This run uses the IHP SG13G2 PDK with a modified .lib file. The gates' delay, capacitance and power values were changed, so the results differ from those of the original IHP SG13G2. The other PDK files (.lef, .gds, wire RC) are unchanged.

`config.mk`:
```
export PLATFORM = ihp-sg13g2
export DESIGN_NAME = pc_sequencer_flat
export DESIGN_NICKNAME = d
export VERILOG_FILES = /design/src/rtl/pc_pkg.sv /design/src/rtl/pc_sequencer_if.sv /design/src/rtl/return_stack.sv /design/src/rtl/pc_sequencer.sv /design/src/flat_wrapper.sv
export SDC_FILE = /design/constraint.sdc
export NUM_CORES = 1
export LEC_CHECK = 0
export BUFFER_PORTS_ARGS = -buffer_cell sg13g2_buf_2
export CELL_PAD_IN_SITES_DETAIL_PLACEMENT = 1
export CELL_PAD_IN_SITES_GLOBAL_PLACEMENT = 1
export CORE_MARGIN = 24
export CORE_UTILIZATION = 50
export DETAILED_ROUTE_END_ITERATION = 8
export GPL_TIMING_DRIVEN = 0
export HOLD_SLACK_MARGIN = 0.06
export LIB_FILES = /design/modified/sg13g2_stdcell_typ_1p20V_25C.lib
export PLACE_DENSITY = 0.86
export SLEW_MARGIN = 20
export SYNTH_ARGS = -nofsm -noshare
export SYNTH_HDL_FRONTEND = slang
export SYNTH_HIERARCHICAL = 1
export SYNTH_SLANG_ARGS = --single-unit
```
`constraint.sdc`:
```
create_clock -name clock -period 4.1 [get_ports clock]
set_clock_uncertainty 0.2 [all_clocks]
set_input_delay 0.205 -clock clock [delete_from_list [all_inputs] [get_ports clock]]
set_output_delay 0.205 -clock clock [all_outputs]
set_load 0.005 [all_outputs]
```
`src/rtl/pc_pkg.sv`:
```
// Shared types and constants for the program-flow sequencer.
// Revision: 1.0
`default_nettype none

package pc_pkg;

  localparam int PC_WIDTH    = 11;
  localparam int STACK_DEPTH = 8;

  typedef logic [PC_WIDTH-1:0] pc_t;

  localparam pc_t RESET_VECTOR = 11'h000;
  localparam pc_t IRQ_VECTOR   = 11'h004;

  typedef enum logic [1:0] {
    HOLD = 2'd0,
    RUN  = 2'd1,
    ISR  = 2'd2
  } seq_state_t;

  // Sequential successor; wraps silently at the top of the address space.
  function automatic pc_t pc_incr(input pc_t pc);
    return pc + 1'b1;
  endfunction

endpackage

`default_nettype wire

```
`src/rtl/pc_sequencer_if.sv`:
```
// Control/status bundle between the decode stage (master) and the sequencer (slave).
// Revision: 1.0
`default_nettype none

interface pc_sequencer_if;
  import pc_pkg::*;

  logic stall;
  logic branch_taken;
  pc_t  branch_target;
  logic call;
  pc_t  call_target;
  logic ret;
  logic reti;
  logic irq_req;
  logic irq_ack;
  logic in_isr;
  pc_t  pc;
  logic stack_overflow;
  logic stack_underflow;

  modport master (
    output stall, branch_taken, branch_target, call, call_target, ret, reti, irq_req,
    input  irq_ack, in_isr, pc, stack_overflow, stack_underflow
  );

  modport slave (
    input  stall, branch_taken, branch_target, call, call_target, ret, reti, irq_req,
    output irq_ack, in_isr, pc, stack_overflow, stack_underflow
  );

endinterface

`default_nettype wire

```
`src/rtl/return_stack.sv`:
```
// LIFO of return addresses with occupancy count; updates on the falling clock edge.
// Revision: 1.0
`default_nettype none

module return_stack #(
  parameter int WIDTH = 11,
  parameter int DEPTH = 8
) (
  input  wire logic             clock,
  input  wire logic             reset_bar,
  input  wire logic             push,
  input  wire logic             pop,
  input  wire logic [WIDTH-1:0] push_data,
  output logic      [WIDTH-1:0] top,
  output logic                  full,
  output logic                  empty
);

  localparam int AW = $clog2(DEPTH);

  logic [AW:0]      r_count;
  logic [WIDTH-1:0] r_mem [DEPTH];
  logic [AW-1:0]    w_wr_idx;
  logic [AW-1:0]    w_top_idx;

  assign w_wr_idx  = r_count[AW-1:0];
  assign w_top_idx = w_wr_idx - 1'b1;
  assign full      = (r_count == (AW+1)'(DEPTH));
  assign empty     = (r_count == '0);
  assign top       = r_mem[w_top_idx];

  // Push takes precedence if a caller ever asserts both strobes.
  always_ff @(negedge clock or negedge reset_bar) begin
    if (!reset_bar) begin
      r_count <= '0;
    end else if (push && !full) begin
      r_count <= r_count + 1'b1;
    end else if (pop && !empty) begin
      r_count <= r_count - 1'b1;
    end
  end

  always_ff @(negedge clock) begin
    if (push && !full) begin
      r_mem[w_wr_idx] <= push_data;
    end
  end

endmodule

`default_nettype wire

```
`src/rtl/pc_sequencer.sv`:
```
// Fetch-address sequencer: increment, branch, call/return and interrupt entry, falling-edge state.
// Revision: 1.0
`default_nettype none

module pc_sequencer #(
  parameter int          STACK_DEPTH  = pc_pkg::STACK_DEPTH,
  parameter pc_pkg::pc_t RESET_VECTOR = pc_pkg::RESET_VECTOR,
  parameter pc_pkg::pc_t IRQ_VECTOR   = pc_pkg::IRQ_VECTOR
) (
  input  wire logic     clock,
  input  wire logic     reset_bar,
  pc_sequencer_if.slave bus
);
  import pc_pkg::*;

  seq_state_t r_state;
  pc_t        r_pc;
  logic       r_irq_ack;
  logic       r_in_isr;
  logic       r_overflow;
  logic       r_underflow;

  seq_state_t w_next_state;
  pc_t        w_next_pc;
  pc_t        w_pc_inc;
  logic       w_next_ack;
  logic       w_push;
  logic       w_pop;
  logic       w_set_ovf;
  logic       w_set_unf;
  pc_t        w_stack_top;
  logic       w_stack_full;
  logic       w_stack_empty;

  assign w_pc_inc = pc_incr(r_pc);

  return_stack #(
    .WIDTH (PC_WIDTH),
    .DEPTH (STACK_DEPTH)
  ) u_stack (
    .clock     (clock),
    .reset_bar (reset_bar),
    .push      (w_push),
    .pop       (w_pop),
    .push_data (w_pc_inc),
    .top       (w_stack_top),
    .full      (w_stack_full),
    .empty     (w_stack_empty)
  );

  always_comb begin
    w_next_state = r_state;
    w_next_pc    = r_pc;
    w_next_ack   = 1'b0;
    w_push       = 1'b0;
    w_pop        = 1'b0;
    w_set_ovf    = 1'b0;
    w_set_unf    = 1'b0;

    if (r_state == HOLD) begin
      w_next_state = RUN;
    end else if (bus.stall) begin
      w_next_state = r_state;
    end else if (bus.ret || bus.reti) begin
      if (w_stack_empty) begin
        w_set_unf = 1'b1;
        w_next_pc = w_pc_inc;
      end else begin
        w_pop     = 1'b1;
        w_next_pc = w_stack_top;
      end
      if (bus.reti) begin
        w_next_state = RUN;
      end
    end else if (bus.call) begin
      w_push    = !w_stack_full;
      w_set_ovf = w_stack_full;
      w_next_pc = bus.call_target;
    end else if (bus.branch_taken) begin
      w_next_pc = bus.branch_target;
    end else if (r_state == RUN && bus.irq_req) begin
      // A full stack loses the return address but the vector is still entered.
      w_push       = !w_stack_full;
      w_set_ovf    = w_stack_full;
      w_next_pc    = IRQ_VECTOR;
      w_next_state = ISR;
      w_next_ack   = 1'b1;
    end else begin
      w_next_pc = w_pc_inc;
    end
  end

  always_ff @(negedge clock or negedge reset_bar) begin
    if (!reset_bar) begin
      r_state     <= HOLD;
      r_pc        <= RESET_VECTOR;
      r_irq_ack   <= 1'b0;
      r_in_isr    <= 1'b0;
      r_overflow  <= 1'b0;
      r_underflow <= 1'b0;
    end else begin
      r_state     <= w_next_state;
      r_pc        <= w_next_pc;
      r_irq_ack   <= w_next_ack;
      r_in_isr    <= (w_next_state == ISR);
      r_overflow  <= r_overflow  | w_set_ovf;
      r_underflow <= r_underflow | w_set_unf;
    end
  end

  assign bus.pc              = r_pc;
  assign bus.irq_ack         = r_irq_ack;
  assign bus.in_isr          = r_in_isr;
  assign bus.stack_overflow  = r_overflow;
  assign bus.stack_underflow = r_underflow;

endmodule

`default_nettype wire

```
`src/flat_wrapper.sv`:
```
// flat-port wrapper written by rule: the top's interface ports become plain ports
module pc_sequencer_flat import pc_pkg::*;
#(
  parameter int          STACK_DEPTH  = pc_pkg::STACK_DEPTH,
  parameter pc_pkg::pc_t RESET_VECTOR = pc_pkg::RESET_VECTOR,
  parameter pc_pkg::pc_t IRQ_VECTOR   = pc_pkg::IRQ_VECTOR
)
  (clock, reset_bar, bus_stall, bus_branch_taken, bus_branch_target, bus_call, bus_call_target, bus_ret, bus_reti, bus_irq_req, bus_irq_ack, bus_in_isr, bus_pc, bus_stack_overflow, bus_stack_underflow);
  pc_sequencer_if bus_i ();
  input  wire logic clock;
  input  wire logic reset_bar;
  input wire logic [$bits(bus_i.stall)-1:0] bus_stall;
  input wire logic [$bits(bus_i.branch_taken)-1:0] bus_branch_taken;
  input wire logic [$bits(bus_i.branch_target)-1:0] bus_branch_target;
  input wire logic [$bits(bus_i.call)-1:0] bus_call;
  input wire logic [$bits(bus_i.call_target)-1:0] bus_call_target;
  input wire logic [$bits(bus_i.ret)-1:0] bus_ret;
  input wire logic [$bits(bus_i.reti)-1:0] bus_reti;
  input wire logic [$bits(bus_i.irq_req)-1:0] bus_irq_req;
  output wire logic [$bits(bus_i.irq_ack)-1:0] bus_irq_ack;
  output wire logic [$bits(bus_i.in_isr)-1:0] bus_in_isr;
  output wire logic [$bits(bus_i.pc)-1:0] bus_pc;
  output wire logic [$bits(bus_i.stack_overflow)-1:0] bus_stack_overflow;
  output wire logic [$bits(bus_i.stack_underflow)-1:0] bus_stack_underflow;
  assign bus_i.stall = bus_stall;
  assign bus_i.branch_taken = bus_branch_taken;
  assign bus_i.branch_target = bus_branch_target;
  assign bus_i.call = bus_call;
  assign bus_i.call_target = bus_call_target;
  assign bus_i.ret = bus_ret;
  assign bus_i.reti = bus_reti;
  assign bus_i.irq_req = bus_irq_req;
  assign bus_irq_ack = bus_i.irq_ack;
  assign bus_in_isr = bus_i.in_isr;
  assign bus_pc = bus_i.pc;
  assign bus_stack_overflow = bus_i.stack_overflow;
  assign bus_stack_underflow = bus_i.stack_underflow;
  pc_sequencer #(.STACK_DEPTH(STACK_DEPTH), .RESET_VECTOR(RESET_VECTOR), .IRQ_VECTOR(IRQ_VECTOR)) u_core (.clock(clock), .reset_bar(reset_bar), .bus(bus_i));
endmodule
```
`ihp-sg13g2_excerpts/config.mk`:
```
# From ihp-sg13g2/config.mk (excerpt)
# The design's config.mk overrides what is set with ?=.
export DONT_USE_CELLS += \
sg13g2_lgcp_1 \
sg13g2_sighold \
sg13g2_slgcp_1 \
sg13g2_dfrbp_2
export IO_PLACER_V ?= Metal2
export IO_PLACER_H ?= Metal3
export CORE_MARGIN ?= 17.5
export PLACE_DENSITY ?= 0.65
export MIN_ROUTING_LAYER    ?= Metal2
export MAX_ROUTING_LAYER    ?= Metal5
```
`ihp-sg13g2_excerpts/tech.lef`:
```
# From ihp-sg13g2/lef/sg13g2_tech.lef (excerpt)
LAYER Metal2
  TYPE ROUTING ;
  DIRECTION VERTICAL ;
  PITCH 0.48 ;
  WIDTH 0.20 ;
END Metal2
LAYER Metal3
  TYPE ROUTING ;
  DIRECTION HORIZONTAL ;
  PITCH 0.42 ;
  WIDTH 0.20 ;
END Metal3
LAYER Metal4
  TYPE ROUTING ;
  DIRECTION VERTICAL ;
  PITCH 0.48 ;
  WIDTH 0.20 ;
END Metal4
LAYER Metal5
  TYPE ROUTING ;
  DIRECTION HORIZONTAL ;
  PITCH 0.42 ;
  WIDTH 0.20 ;
END Metal5
# From ihp-sg13g2/lef/sg13g2_stdcell.lef (excerpt)
SITE CoreSite
  CLASS CORE ;
  SIZE 0.48 BY 3.78 ;
END CoreSite
```
`ihp-sg13g2_excerpts/setRC.tcl`:
```
# From ihp-sg13g2/setRC.tcl (excerpt)
# kohm/um and pF/um, for estimates until the routed wires are extracted.
set_layer_rc -layer Metal2 -resistance 2.53519E-03 -capacitance 1.69121E-04
set_layer_rc -layer Metal3 -resistance 1.54329E-03 -capacitance 1.82832E-04
set_layer_rc -layer Metal4 -resistance 6.31424E-04 -capacitance 1.66454E-04
set_layer_rc -layer Metal5 -resistance 6.84051E-04 -capacitance 8.57431E-05
set_wire_rc -signal -resistance 2.07259E-03 -capacitance 1.73072E-04
set_wire_rc -clock -resistance 2.48603E-03 -capacitance 1.44812E-04
```
`ihp-sg13g2_excerpts/modified/cells.lib`:
```
/* modified .lib (not the original values) */
/* Excerpt of the modified library that the flow read. Cells: for some kinds of gate, the type with
   the most total area after synthesis of the first run. The tables are samples, cut to their first
   index points. Other cells, attributes and tables are omitted. */
/* /design/modified/sg13g2_stdcell_typ_1p20V_25C.lib (modified) */
library (sg13g2_stdcell_typ_1p20V_25C) {
  delay_model : table_lookup;
  capacitive_load_unit (1,pf);
  leakage_power_unit : "1pW";
  time_unit : "1ns";
  voltage_unit : "1V";
  nom_voltage : 1.2;
  power_lut_template (POWER_7x7ds1) {
    variable_1 : input_transition_time;
    variable_2 : total_output_net_capacitance;
  }
  lu_table_template (TIMING_DELAY_7x7ds1) {
    variable_1 : input_net_transition;
    variable_2 : total_output_net_capacitance;
  }
  power_lut_template (passive_POWER_7x1ds1) {
    variable_1 : input_transition_time;
  }
  cell (sg13g2_a22oi_1) {
    area : 10.8486;
    cell_leakage_power : 177.747;
    pin (Y) {
      direction : "output";
      function : "!((A1*A2)+(B1*B2))";
      timing () {
        related_pin : "A1";
        timing_sense : negative_unate;
        timing_type : combinational;
        cell_rise (TIMING_DELAY_7x7ds1) {
          index_1 ("0.0186, 0.0966");
          index_2 ("0.001, 0.0234");
          values ( \
            "0.0784092, 0.269047", \
            "0.118941, 0.317341" \
          );
        }
      }
    }
    pin (A1) {
      direction : "input";
      capacitance : 0.0041278;
    }
    pin (A2) {
      direction : "input";
      capacitance : 0.00411727;
    }
    pin (B1) {
      direction : "input";
      capacitance : 0.00404037;
    }
    pin (B2) {
      direction : "input";
      capacitance : 0.00401047;
    }
  }
  cell (sg13g2_and3_1) {
    area : 12.7008;
    cell_leakage_power : 318.257;
    pin (X) {
      direction : "output";
      function : "(A*B*C)";
      timing () {
        related_pin : "A";
        timing_sense : positive_unate;
        timing_type : combinational;
        cell_rise (TIMING_DELAY_7x7ds1) {
          index_1 ("0.0186, 0.0966, 0.174");
          index_2 ("0.001, 0.0234");
          values ( \
            "0.109678, 0.20192", \
            "0.148474, 0.241338", \
            "0.176716, 0.271452" \
          );
        }
      }
    }
    pin (A) {
      direction : "input";
      capacitance : 0.00344858;
    }
    pin (B) {
      direction : "input";
      capacitance : 0.0034196;
    }
    pin (C) {
      direction : "input";
      capacitance : 0.00343057;
    }
  }
  cell (sg13g2_buf_8) {
    area : 23.5872;
    cell_leakage_power : 782.74;
    pin (X) {
      direction : "output";
      function : "A";
      timing () {
        related_pin : "A";
        timing_sense : positive_unate;
        timing_type : combinational;
        cell_rise (TIMING_DELAY_7x7ds1) {
          index_1 ("0.0186, 0.0966, 0.174");
          index_2 ("0.001, 0.1872, 0.312");
          values ( \
            "0.0765424, 0.176334, 0.236432", \
            "0.12834, 0.229742, 0.289636", \
            "0.162038, 0.266131, 0.325896" \
          );
        }
      }
    }
    pin (A) {
      direction : "input";
      capacitance : 0.00899407;
    }
  }
  cell (sg13g2_dfrbpq_1) {
    area : 48.9888;
    cell_leakage_power : 1102.71;
    pin (Q) {
      direction : "output";
      function : "IQ";
      timing () {
        related_pin : "CLK";
        timing_sense : non_unate;
        timing_type : rising_edge;
        cell_rise (TIMING_DELAY_7x7ds1) {
          index_1 ("0.0186, 0.0966, 0.174");
          index_2 ("0.001, 0.0234, 0.039");
          values ( \
            "0.206332, 0.292454, 0.349631", \
            "0.255926, 0.342807, 0.400137", \
            "0.289809, 0.37653, 0.433846" \
          );
        }
      }
    }
    pin (CLK) {
      direction : "input";
      capacitance : 0.00371137;
      internal_power () {
        rise_power (passive_POWER_7x1ds1) {
          index_1 ("0.0186, 0.0966, 0.174");
          values ( \
            "0.00751182, 0.00724914, 0.00726709" \
          );
        }
      }
    }
    pin (D) {
      direction : "input";
      capacitance : 0.00190229;
    }
    pin (RESET_B) {
      direction : "input";
      capacitance : 0.00681612;
    }
    ff (IQ,IQN) {
      clear : "RESET_B'";
      clocked_on : "CLK";
      next_state : "D";
    }
  }
  cell (sg13g2_inv_1) {
    area : 5.4432;
    cell_leakage_power : 78.754;
    pin (Y) {
      direction : "output";
      function : "!(A)";
      timing () {
        related_pin : "A";
        timing_sense : negative_unate;
        timing_type : combinational;
        cell_rise (TIMING_DELAY_7x7ds1) {
          index_1 ("0.0186, 0.0966");
          index_2 ("0.001, 0.0234");
          values ( \
            "0.0281736, 0.116309", \
            "0.0545718, 0.174509" \
          );
        }
      }
    }
    pin (A) {
      direction : "input";
      capacitance : 0.00272408;
    }
  }
  cell (sg13g2_mux2_1) {
    area : 18.144;
    cell_leakage_power : 556.726;
    pin (X) {
      direction : "output";
      function : "(!S*A0)+(S*A1)";
      timing () {
        related_pin : "A0";
        timing_sense : positive_unate;
        timing_type : combinational;
        cell_rise (TIMING_DELAY_7x7ds1) {
          index_1 ("0.0186, 0.0966, 0.174");
          index_2 ("0.001, 0.0234");
          values ( \
            "0.139972, 0.265091", \
            "0.202892, 0.328601", \
            "0.245709, 0.373" \
          );
        }
      }
      internal_power () {
        related_pin : "S";
        rise_power (POWER_7x7ds1) {
          index_1 ("0.0186, 0.0966");
          index_2 ("0.001, 0.0234");
          values ( \
            "0.00508299, 0.00529613", \
            "0.00503184, 0.00523417" \
          );
        }
      }
    }
    pin (A0) {
      direction : "input";
      capacitance : 0.00361472;
    }
    pin (A1) {
      direction : "input";
      capacitance : 0.00374999;
    }
    pin (S) {
      direction : "input";
      capacitance : 0.0065654;
    }
  }
  cell (sg13g2_nand3b_1) {
    area : 12.7008;
    cell_leakage_power : 149.322;
    pin (Y) {
      direction : "output";
      function : "!(!A_N*B*C)";
      timing () {
        related_pin : "A_N";
        timing_sense : positive_unate;
        timing_type : combinational;
        cell_rise (TIMING_DELAY_7x7ds1) {
          index_1 ("0.0186, 0.0966");
          index_2 ("0.001, 0.0234");
          values ( \
            "0.0823619, 0.17925", \
            "0.13252, 0.230358" \
          );
        }
      }
    }
    pin (A_N) {
      direction : "input";
      capacitance : 0.00244482;
    }
    pin (B) {
      direction : "input";
      capacitance : 0.0032704;
    }
    pin (C) {
      direction : "input";
      capacitance : 0.00328882;
    }
  }
  cell (sg13g2_nor2_1) {
    area : 7.2576;
    cell_leakage_power : 88.7281;
    pin (Y) {
      direction : "output";
      function : "!(A+B)";
      timing () {
        related_pin : "A";
        timing_sense : negative_unate;
        timing_type : combinational;
        cell_rise (TIMING_DELAY_7x7ds1) {
          index_1 ("0.0186, 0.0966");
          index_2 ("0.001, 0.0234");
          values ( \
            "0.059566, 0.245542", \
            "0.0931671, 0.289737" \
          );
        }
      }
    }
    pin (A) {
      direction : "input";
      capacitance : 0.00352719;
    }
    pin (B) {
      direction : "input";
      capacitance : 0.00338611;
    }
  }
  cell (sg13g2_o21ai_1) {
    area : 9.072;
    cell_leakage_power : 169.698;
    pin (Y) {
      direction : "output";
      function : "!((A1+A2)*B1)";
      timing () {
        related_pin : "A1";
        timing_sense : negative_unate;
        timing_type : combinational;
        cell_rise (TIMING_DELAY_7x7ds1) {
          index_1 ("0.0186, 0.0966, 0.174");
          index_2 ("0.001, 0.0234, 0.039");
          values ( \
            "0.129004, 0.4316, 0.638799", \
            "0.184022, 0.494142, 0.701887", \
            "0.219796, 0.547666, 0.756172" \
          );
        }
      }
      internal_power () {
        related_pin : "B1";
        rise_power (POWER_7x7ds1) {
          index_1 ("0.0186, 0.0966");
          index_2 ("0.001, 0.0234, 0.039");
          values ( \
            "0.00144996, 0.00188966, 0.00188313", \
            "0.00131865, 0.00168758, 0.00172094" \
          );
        }
      }
    }
    pin (A1) {
      direction : "input";
      capacitance : 0.00333783;
    }
    pin (A2) {
      direction : "input";
      capacitance : 0.00330719;
    }
    pin (B1) {
      direction : "input";
      capacitance : 0.00317753;
    }
  }
  cell (sg13g2_or4_1) {
    area : 14.5152;
    cell_leakage_power : 187.405;
    pin (X) {
      direction : "output";
      function : "(A+B+C+D)";
      timing () {
        related_pin : "A";
        timing_sense : positive_unate;
        timing_type : combinational;
        cell_rise (TIMING_DELAY_7x7ds1) {
          index_1 ("0.0186, 0.0966, 0.174");
          index_2 ("0.001, 0.0234, 0.039");
          values ( \
            "0.102676, 0.20853, 0.275692", \
            "0.168158, 0.273779, 0.340963", \
            "0.213406, 0.320905, 0.387845" \
          );
        }
      }
    }
    pin (A) {
      direction : "input";
      capacitance : 0.00258785;
    }
    pin (B) {
      direction : "input";
      capacitance : 0.00249715;
    }
    pin (C) {
      direction : "input";
      capacitance : 0.00246439;
    }
    pin (D) {
      direction : "input";
      capacitance : 0.00238229;
    }
  }
  cell (sg13g2_tiehi) {
    area : 7.2576;
    cell_leakage_power : 63.8727;
    pin (L_HI) {
      direction : "output";
      function : "1";
    }
  }
  cell (sg13g2_xnor2_1) {
    area : 14.5152;
    cell_leakage_power : 336.947;
    pin (Y) {
      direction : "output";
      function : "!(A^B)";
      timing () {
        related_pin : "A";
        timing_sense : non_unate;
        timing_type : combinational;
        cell_rise (TIMING_DELAY_7x7ds1) {
          index_1 ("0.0186, 0.0966, 0.174");
          index_2 ("0.001, 0.0234, 0.039");
          values ( \
            "0.0941053, 0.322498, 0.47808", \
            "0.141752, 0.378149, 0.534361", \
            "0.171352, 0.426215, 0.583776" \
          );
        }
      }
    }
    pin (A) {
      direction : "input";
      capacitance : 0.00663371;
    }
    pin (B) {
      direction : "input";
      capacitance : 0.00600421;
    }
  }
}
```
# results with the modified .lib
-- Use of the excerpt's cells after synthesis of the first run
- instances and area (cell ; number ; area (µm²)):
    dfrbpq_1 ; 109 ; 5339.8
    mux2_1 ; 109 ; 1977.7
    o21ai_1 ; 39 ; 353.8
    a22oi_1 ; 24 ; 260.4
    buf_8 ; 8 ; 188.7
    nor2_1 ; 21 ; 152.4
    nand3b_1 ; 9 ; 114.3
    xnor2_1 ; 7 ; 101.6
    inv_1 ; 18 ; 98.0
    and3_1 ; 5 ; 63.5
    or4_1 ; 1 ; 14.5
    tiehi ; 1 ; 7.3
    types not in the excerpt (22) ; 145 ; 1758.2
    all cells ; 496 ; 10430.1

# results with the modified .lib
==> reports/qor.csv, run 1 <==
metric,value,unit
detailed-route DRC error count,0,
"Design Area, Final",0.01399,mm²
Worst-Margin Slew,533.1,ps
slack of the critical path,-405.5,ps
global-route wire length before repair,43910,µm
placed insts,664,
Tot Pwr,3.738,mW
sequential area share after synthesis,51.20,%
top cell type's share of synthesized area,51.20,%
drt initial violations,526,
total gr overflow,0,
Final Setup Violations,92,
PortBufs,44,
DRT Pass-1 Iters,5,
post-route insts no fill,830,
Tightest Hold Check Type,reg2reg,
TritonCTS clock tree,done,
CTS max path bufs,2,
wire length on Metal2,17240,µm
"Slew Viols, Final",0,
Crit. Startpoint,bus_irq_req,
maximum vdd drop,8.084,mV
Setup crit start kind,input pin,
Post-Syn Instances,496,
worst setup path end,u_core/u_stack/r_mem[1][7],
max_cap viols,0,
CTS H-tree depth,4,
syn avg cell area,21.03,µm²
nets@finish,859,
CTS Sinks,109,
total CTS buffers,17,
diode count,0,
cell taking the most area after synthesis,dfrbpq_1,
Critical Setup Path Class,in2reg,
initial antenna violation count,0,
FF-to-FF Start,u_core/u_stack/r_count[0],
Final GP Congestion,0.4833,
P&R area growth vs syn,34.15,%
Post-CTS Hold Buffers,0,
Root Driver,buf_8,
violations in the final reports,"max-fanout violations, negative setup slack",
"top cells by area, synth","dfrbpq_1 (51%), mux2_1 (19%), o21ai_1 (3.4%)",
share of cells above drive strength 1,15.90,%
Critical Path RT,2140,ps
Die Span Y,192.4,µm
post-synth cell types,34,
Yosys Warn Count,5,
max_slew headroom,78.74,%
most frequent cells after synthesis,"dfrbpq_1 (109), mux2_1 (109), o21ai_1 (39), buf_1 (25), a22oi_1 (24)",
starting density of the core,51.79,%
crit path DAT,2540,ps
reg2reg path depth,15,
vias per cell,6.586,
count of final hold-check violations,0,
dpl cell area,0.01180,mm²
clock latency on the worst-skew pair,510,ps
synthesized area,0.01043,mm²
DR vias,5466,
R2R Setup Slk,-240,ps
largest net degree at the start of global routing,17,
core area,0.02014,mm²
Main synth FF type,dfrbpq_1,
status,finished with violations,
Metal3 wire length,11340,µm
Rows,37,
wire length per cell,37.55,µm
Setup TNS,-25530,ps
static leakage,532.3,nW
DP HPWL,18150,µm
Die X,192.4,µm
Yosys reg bits,109,
RSZ-0062 raised after global routing,true,
ANT nets after route,0,
hold_ws,291.8,ps
max-fanout violation count,1,
die area,0.03703,mm²
Worst-path clk slew,60,ps
Detail Route Metal4 WL,2458,µm
Crit. End Element,register,
PwrDens,267.2,mW/mm²
worst flop-to-flop path endpoint,u_core/u_stack/r_mem[1][7],
Fill cells,1212,
vias in the first global route,5368,
I/O pins,45,
critical path peak fanout,3,
tapcells inserted,0,
GRT Util Overall,10.86,%
drt total wl,31160,µm
[area by class of cell]
| class | count | area, µm² | share of cell area [%] |
|---|---|---|---|
| tie cells | 88 | 638.7 | 4.564 |
| repair buffers | 122 | 1508 | 10.78 |
| inverters | 16 | 87.09 | 0.6224 |
| clock inverters | 112 | 609.6 | 4.357 |
| flip-flops and latches | 109 | 5340 | 38.16 |
| multi-input cells | 325 | 4471 | 31.95 |
| clock buffers | 17 | 749.3 | 5.355 |
| plain buffers | 41 | 589.7 | 4.214 |
[worst min-delay path by stage]
| stage | start | end | slack [ps] | cells past startpoint |
|---|---|---|---|---|
| 2_1_floorplan | u_core/bus.stack_overflow | u_core/bus.stack_overflow | 200 | 2 |
| 5_1_grt | u_core/u_stack/r_mem[4][4] | u_core/u_stack/r_mem[4][4] | 320 | 1 |
| 3_3_place_gp | u_core/bus.stack_underflow | u_core/bus.stack_underflow | 210 | 2 |
| 4_1_cts | u_core/bus.stack_overflow | u_core/bus.stack_overflow | 250 | 2 |
| 6_report | u_core/bus.stack_underflow | u_core/bus.stack_underflow | 290 | 2 |
| 3_5_place_dp | u_core/bus.stack_overflow | u_core/bus.stack_overflow | 220 | 2 |
[where the power goes]
| part | switching (mW) | internal, mW | total, mW |
|---|---|---|---|
| clock | 0.571 | 0.695 | 1.27 |
| sequential | 0.162 | 1.23 | 1.39 |
| combinational | 0.670 | 0.412 | 1.08 |
[what timing repair did]
| action | in CTS | in global routing |
|---|---|---|
| resized for setup | 46 | 26 |
| pin swaps | 10 | 10 |
| cloned | 0 | 0 |
| setup buffers | 38 | 21 |
| endpoints found under the hold margin | 0 | 0 |
| setup endpoints to repair | 93 | 90 |
[critical path, cell delays in order]
cell and delay (ps):
buf_16 70, nand3b_1 210, o21ai_1 360, nand2_2 180, nor2_2 250, buf_8 180, nor2b_2 190, nand3b_1 280
buf_8 200, buf_8 120, mux2_1 280
[stage by stage]
stage | utilization [%] | setup slack [ps]
floorplan | - | -342.9
global placement | 57.26 | -724.7
detailed placement | 58.59 | -1577
CTS | 68.04 | -147.5
global route | 69.48 | -450.2
finish | 69.48 | -405.5
[flip-flops by register name, indices dropped and copies added, names as in the netlist]
name,count
u_core/u_stack/r_mem,88
u_core/bus.pc,11
u_core/u_stack/r_count,4
u_core/r_state,2
u_core/bus.in_isr,1
u_core/bus.irq_ack,1
u_core/bus.stack_overflow,1
u_core/bus.stack_underflow,1
[cell families after synthesis]
kind of cell / Yosys count / synth area share, %
and+or+nand+nor: 100 / 9.046
muxes: 117 / 21.88
DFF: 109 / 51.20
AOI/OAI and AO/OA: 97 / 9.959
xor gates and xnor gates: 11 / 1.531
buffers and inverters: 61 / 6.315
other: 1 / 0.06958
[cells in the final DEF, fill, tap and decap left out, types with 7 or more instances in the layout]
cell        n
a221oi_1   14
tiehi      88
nor2_1     19
inv_1     128
mux4_1      8
nand3_1     9
buf_16     28
xnor2_1     7
buf_8      21
buf_1      68
dfrbpq_1  109
nand2_1    12
buf_2      60
nand3b_1    9
a22oi_1    24
mux2_1    109
o21ai_1    39
a21o_1     11
a21oi_1     8
[routing by layer]
metal | share of wire [%] | global-route usage (%)
Metal2 | 55 | 29.96
Metal3 | 36 | 14.68
Metal4 | 7.9 | 0.6081
Metal5 | 0.41 | 0
(Power assumes the default switching activity.)
==> run 2, diff against run 1 <==
Settings changed: CORE_UTILIZATION 50 to 49, PLACE_DENSITY 0.86 to 0.87, SYNTH_HIERARCHICAL 1 to not set.
# results with the modified .lib
==> run 2 against run 1 <==
Net effect: clock-buffer cell count stayed put; non-clock buffer count is 39 higher; the flow still finishes with violations (max-fanout violations, negative setup slack); critical endpoint is now u_core.u_stack.r_mem[1][1]; first-iteration DRC count is 69% higher; sequential cell count stayed put; critical path type unchanged.
==> reports/qor.csv, run 2 <==
metric,value,unit
detailed-route DRC error count,0,
Worst-Margin Slew,1155,ps
"commonest non-fill, non-tap cells in the layout","inv_1 (131), dfrbpq_1 (109), o21ai_1 (106)",
max_slew headroom,53.94,%
static leakage,439.8,nW
status,finished with violations,
DP HPWL,18520,µm
crit path DAT,2440,ps
top-count cell post-synth,dfrbpq_1,
clock latency on the worst-skew pair,520,ps
Die Span Y,190.8,µm
total CTS buffers,17,
Final GP Congestion,0.5623,
largest reg by FF count,u_core.u_stack.r_mem,
Setup TNS,-19540,ps
CTS Sinks,109,
Critical Setup Path Class,in2reg,
total gr overflow,0,
maximum vdd drop,7.533,mV
Post-CTS Hold Buffers,0,
share of cells above drive strength 1,22.76,%
starting density of the core,50.11,%
hold_ws,282.8,ps
max_cap viols,0,
synthesized area,0.009992,mm²
diode count,0,
"Design Area, Final",0.01480,mm²
Yosys reg bits,109,
P&R area growth vs syn,48.08,%
Crit. Startpoint,bus_irq_req,
drt total wl,42840,µm
nets@finish,943,
max-fanout violation count,1,
GRT Util Overall,14.03,%
reg2reg path depth,12,
drt initial violations,887,
min-delay src,u_core.u_stack.r_mem[3][5],
vias in the first global route,6266,
core area,0.01994,mm²
tapcells inserted,0,
Tightest Hold Check Type,reg2reg,
ANT nets after route,0,
Main synth FF type,dfrbpq_1,
Worst-path clk slew,80,ps
Tot Pwr,4.377,mW
Yosys Warn Count,1,
Die X,190.8,µm
hold path endpoint,u_core.u_stack.r_mem[3][5],
dpl cell area,0.01175,mm²
CTS max path bufs,2,
vias per cell,7.358,
Post-Syn Instances,549,
worst hold path stage count,2,
largest net degree at the start of global routing,17,
Critical Path RT,2050,ps
TritonCTS clock tree,done,
sequential area share after synthesis,53.44,%
worst flop-to-flop path endpoint,u_core.u_stack.r_mem[3][9],
DRT Pass-1 Iters,7,
I/O pins,45,
PwrDens,295.8,mW/mm²
DR vias,6725,
Crit. End Element,register,
post-synth cell types,36,
"top cells by area, synth","dfrbpq_1 (53%), o21ai_1 (9.6%), nand2_1 (7.3%)",
placed insts,725,
initial antenna violation count,0,
"commonest non-fill, non-tap cell in the layout",inv_1,
global-route wire length before repair,54800,µm
post-route insts no fill,914,
max reg flops,88,
top cell type's share of synthesized area,53.44,%
violations in the final reports,"max-fanout violations, negative setup slack",
CTS H-tree depth,4,
die area,0.03640,mm²
Setup crit start kind,input pin,
syn avg cell area,18.20,µm²
Root Driver,buf_8,
"Slew Viols, Final",0,
R2R Setup Slk,80,ps
RSZ-0062 raised after global routing,true,
Final Setup Violations,89,
slack of the critical path,-389.0,ps
Rows,37,
cell taking the most area after synthesis,dfrbpq_1,
wire length per cell,46.87,µm
FF-to-FF Start,u_core.u_stack.r_count[0],
critical path peak fanout,8,
most frequent cells after synthesis,"dfrbpq_1 (109), o21ai_1 (106), nand2_1 (100), buf_2 (26), nor2_1 (25)",
count of final hold-check violations,0,
PortBufs,42,
run 2: changes by cell type in the layout (fill, tap and decap cells not counted), moves of 7 or more:
cell,before,now
nand2_1,12,46
buf_16,28,42
nand3b_1,9,1
a21o_1,11,4
buf_8,21,33
nand2_2,4,55
o21ai_1,39,106
mux2_1,109,12
mux4_1,8,19
run 2: worst max-delay path by stage:
stage / endpoint / slack (ps) / cells past startpoint
floorplan: u_core.u_stack.r_mem[3][6] / -150 / 9
global placement: u_core.u_stack.r_mem[2][9] / -730 / 9
detailed placement: u_core.u_stack.r_mem[3][6] / -1270 / 12
CTS: u_core.u_stack.r_mem[3][4] / -200 / 13
global route: u_core.u_stack.r_mem[1][10] / -550 / 14
finish: u_core.u_stack.r_mem[1][1] / -390 / 14
run 2: metal layers:
layer / wire length [µm] / track usage (%) / part of all wire (%) / vias to the layer above
Metal5: 70 / 0.06752 / 0.16 / -
Metal4: 7080 / 3.044 / 17 / 16
Metal3: 16380 / 19.23 / 38 / 735
Metal2: 19310 / 36.05 / 45 / 3303
Metal1: - / - / - / 2671
run 2: final cells by class:
class / count / area [µm²]
plain buffers: 51 / 836.4
clock buffers: 17 / 749.3
clock inverters: 112 / 609.6
fillers: 1204 / 5142
inverters: 20 / 110.7
multi-input cells: 366 / 4209
flip-flops and latches: 109 / 5340
tie cells: 88 / 638.7
repair buffers: 151 / 2302
run 2: cell families (layout without fill, tap and decap cells):
kind of cell	Yosys count	after routing	share of synthesized area, %
AOI/OAI and AO/OA	154	154	15.10
other	1	88	0.07264
muxes	31	31	9.425
and+or+nand+nor	168	168	13.67
buffers and inverters	73	351	6.392
xor gates and xnor gates	13	13	1.889
DFF	109	109	53.44
run 2: worst max-delay path: stages:
cell,delay (ps)
buf_16,70
nand3b_1,140
buf_2,170
o21ai_1,170
buf_2,200
and3_1,180
buf_8,130
buf_16,100
buf_8,100
nand3_1,180
buf_2,250
buf_8,160
buf_16,120
o21ai_1,250
run 2: where the power goes:
group | total [mW] | switching, mW | internal (mW)
combinational | 1.40 | 0.920 | 0.478
clock | 1.41 | 0.709 | 0.699
sequential | 1.57 | 0.245 | 1.33
total | 4.38 | 1.87 | 2.50
run 2: what timing repair did:
action | in CTS | in global routing
pin swaps | 9 | 1
setup endpoints to repair | 92 | 93
setup buffers | 41 | 23
gates resized for setup | 97 | 43
run 2: per-stage QoR:
| step | worst slack, ps | util (%) |
|---|---|---|
| 5_1_grt | -551.0 | 74.21 |
| 3_5_place_dp | -1265 | 58.91 |
| 2_1_floorplan | -149.9 | - |
| 6_report | -389.0 | 74.21 |
| 4_1_cts | -201.3 | 71.68 |
| 3_3_place_gp | -734.6 | 57.20 |
==> run 3, diff against run 2 <==
Settings changed: ABC_AREA set to 1, CORE_UTILIZATION 49 to 48.
# results with the modified .lib
==> run 3 against run 2 <==
Net effect: the run still ends with max-fanout violations, negative setup slack unresolved; clock power decreased by 4%; critical endpoint is now u_core.u_stack.r_mem[1][7]; first-iteration DRC count is 7.6% lower; cell count up 0.77%; sequential cell count is the same; setup slack better by 240 ps; combinational power is essentially flat; die area is 1.4% lower.
==> reports/qor.csv, run 3 <==
metric,value,unit
status,finished with violations,
violations in the final reports,"max-fanout violations, negative setup slack",
"Design Area, Final",0.01290,mm²
top-count cell post-synth,dfrbpq_1,
starting density of the core,50.02,%
post-layout util,67.20,%
CTS Sinks,109,
"top cells by area, synth","dfrbpq_1 (56%), a21oi_1 (7.7%), nor2_1 (6.3%)",
hold_ws,268.5,ps
Yosys reg bits,109,
detailed-route DRC error count,0,
initial antenna violation count,0,
largest net degree at the start of global routing,17,
CTS max path bufs,2,
crit path DAT,2190,ps
Root Driver,buf_8,
TritonCTS clock tree,done,
DR vias,6735,
largest reg by FF count,u_core.u_stack.r_mem,
drt initial violations,820,
most frequent cells after synthesis,"dfrbpq_1 (109), nor2_1 (84), a21oi_1 (81), nand2_1 (55), o21ai_1 (48)",
Metal3 wire length,14490,µm
slack of the critical path,-150.2,ps
Rows,36,
core area,0.01920,mm²
Fill cells,1321,
Setup crit start kind,input pin,
clock latency on the worst-skew pair,510,ps
P&R area growth vs syn,34.34,%
Main synth FF type,dfrbpq_1,
dpl cell area,0.01090,mm²
post-synth cell types,30,
cell taking the most area after synthesis,dfrbpq_1,
Yosys Warn Count,1,
Crit. End Element,register,
top cell type's share of synthesized area,55.60,%
Worst-path clk slew,90,ps
"commonest non-fill, non-tap cells in the layout","inv_1 (140), dfrbpq_1 (109), tiehi (88)",
sequential area share after synthesis,55.60,%
"Slew Viols, Final",0,
"commonest non-fill, non-tap cell in the layout",inv_1,
Final GP Congestion,0.5533,
DP HPWL,18690,µm
max_cap viols,0,
I/O pins,45,
max reg flops,88,
maximum vdd drop,5.702,mV
RSZ-0062 raised after global routing,true,
PwrDens,342.3,mW/mm²
Worst-Margin Slew,727.8,ps
Die X,189.5,µm
share of cells above drive strength 1,16.18,%
wire length per cell,41.93,µm
vias in the first global route,6221,
count of final hold-check violations,0,
max_slew headroom,70.97,%
nets@finish,950,
static leakage,456.2,nW
syn avg cell area,16.17,µm²
die area,0.03590,mm²
Critical Setup Path Class,in2reg,
vias per cell,7.313,
GRT Util Overall,13.36,%
total gr overflow,0,
max-fanout violation count,1,
Post-Syn Instances,594,
Die Span Y,189.5,µm
tapcells inserted,0,
wire length on Metal2,18030,µm
drt total wl,38620,µm
global-route wire length before repair,52440,µm
footprint of the multi-input gates,0.003763,mm²
synthesized area,0.009605,mm²
PortBufs,43,
Detail Route Metal4 WL,6011,µm
DRT Pass-1 Iters,5,
ANT nets after route,0,
critical path peak fanout,8,
Final Setup Violations,30,
total CTS buffers,17,
Tightest Hold Check Type,reg2reg,
Storage cell area,0.005340,mm²
Critical Path RT,2040,ps
CTS H-tree depth,4,
diode count,0,
==> run 3: cell types whose count changed after synthesis, moves of 7 or more <==
cell and change:
a21oi_1 +67, nor2_1 +59, o21ai_1 -58, nand2_1 -45, a22oi_1 +28, nand3_1 +23
mux4_1 -19, buf_2 -15, inv_1 +14, mux2_1 -12, nand2_2 +10, a221oi_1 -8
nor2_2 +7
==> run 3: final cells by class <==
type	instances	share of cell area [%]
buffer	29	2.686
tie	88	4.949
timing repair buffer	112	9.013
clock buffer	17	5.807
multi-input combinational	412	29.16
clock inverter	112	4.724
inverter	42	2.278
sequential	109	41.38
==> run 3: where the power goes <==
group,switching (mW),internal [mW],total (mW)
logic,1.05,0.365,1.42
clock network,0.650,0.696,1.35
registers,0.264,1.39,1.65
total,1.96,2.45,4.42
==> run 3: timing repair <==
| action | in CTS | in global routing |
|---|---|---|
| endpoints found under the hold margin | 0 | 0 |
| hold buffers | 0 | 0 |
| setup endpoints to repair | 86 | 86 |
| resized for setup | 28 | 46 |
| setup buffers | 18 | 16 |
| pin swaps | 8 | 12 |
==> run 3: kinds of logic (layout without fill, tap and decap cells) <==
| kind of cell | Yosys count | in the layout | synth area share, % |
|---|---|---|---|
| AND/OR/NAND/NOR | 225 | 225 | 19.46 |
| AO/OA/AOI/OAI | 181 | 181 | 18.23 |
| flip-flops | 109 | 109 | 55.60 |
| buffers and inverters | 72 | 312 | 5.724 |
| XOR/XNOR | 6 | 6 | 0.9069 |
| other | 1 | 88 | 0.07557 |
==> run 3: per-stage QoR <==
step	power (mW)	setup slack, ps	std cells	setup TNS (ps)
after CTS	4.099	-81.30	906	-81.30
after global routing	4.595	-201.4	921	-3668
after floorplan	2.402	-66.07	681	-1258
final	4.417	-150.2	921	-1771
after global placement	2.762	-578.5	724	-38240
after detailed placement	2.905	-1002	761	-65850
==> run 3: per-layer routing <==
metal / track usage [%] / share of wire, % / vias to the layer above
Metal3: 17.76 / 38 / 681
Metal1: - / - / 2697
Metal5: 0 / 0.22 / -
Metal4: 3.589 / 16 / 19
Metal2: 34.42 / 47 / 3338
==> run 3: worst max-delay path, stage by stage <==
cell	delay (ps)
buf_8	70
nand4_1	220
nand2_1	150
nand2_2	210
nor2b_2	170
inv_2	110
nor2_2	220
nand2_2	210
buf_8	190
buf_8	120
o21ai_1	310
==> run 3: worst paths after layout <==
check                                                 from                    endpoint  slack (ps)  depth (start not counted)
min in group asynchronous                        reset_bar            u_core.bus.pc[5]        1890                          1
max in group asynchronous                        reset_bar            u_core.bus.pc[8]         700                          3
worst min-delay path            u_core.u_stack.r_mem[6][2]  u_core.u_stack.r_mem[6][2]         270                          2
worst max register to register   u_core.u_stack.r_count[1]            u_core.bus.pc[6]         270                         11
worst max-delay path                           bus_irq_req  u_core.u_stack.r_mem[1][7]        -150                         11
worst min register to register  u_core.u_stack.r_mem[6][2]  u_core.u_stack.r_mem[6][2]         270                          2
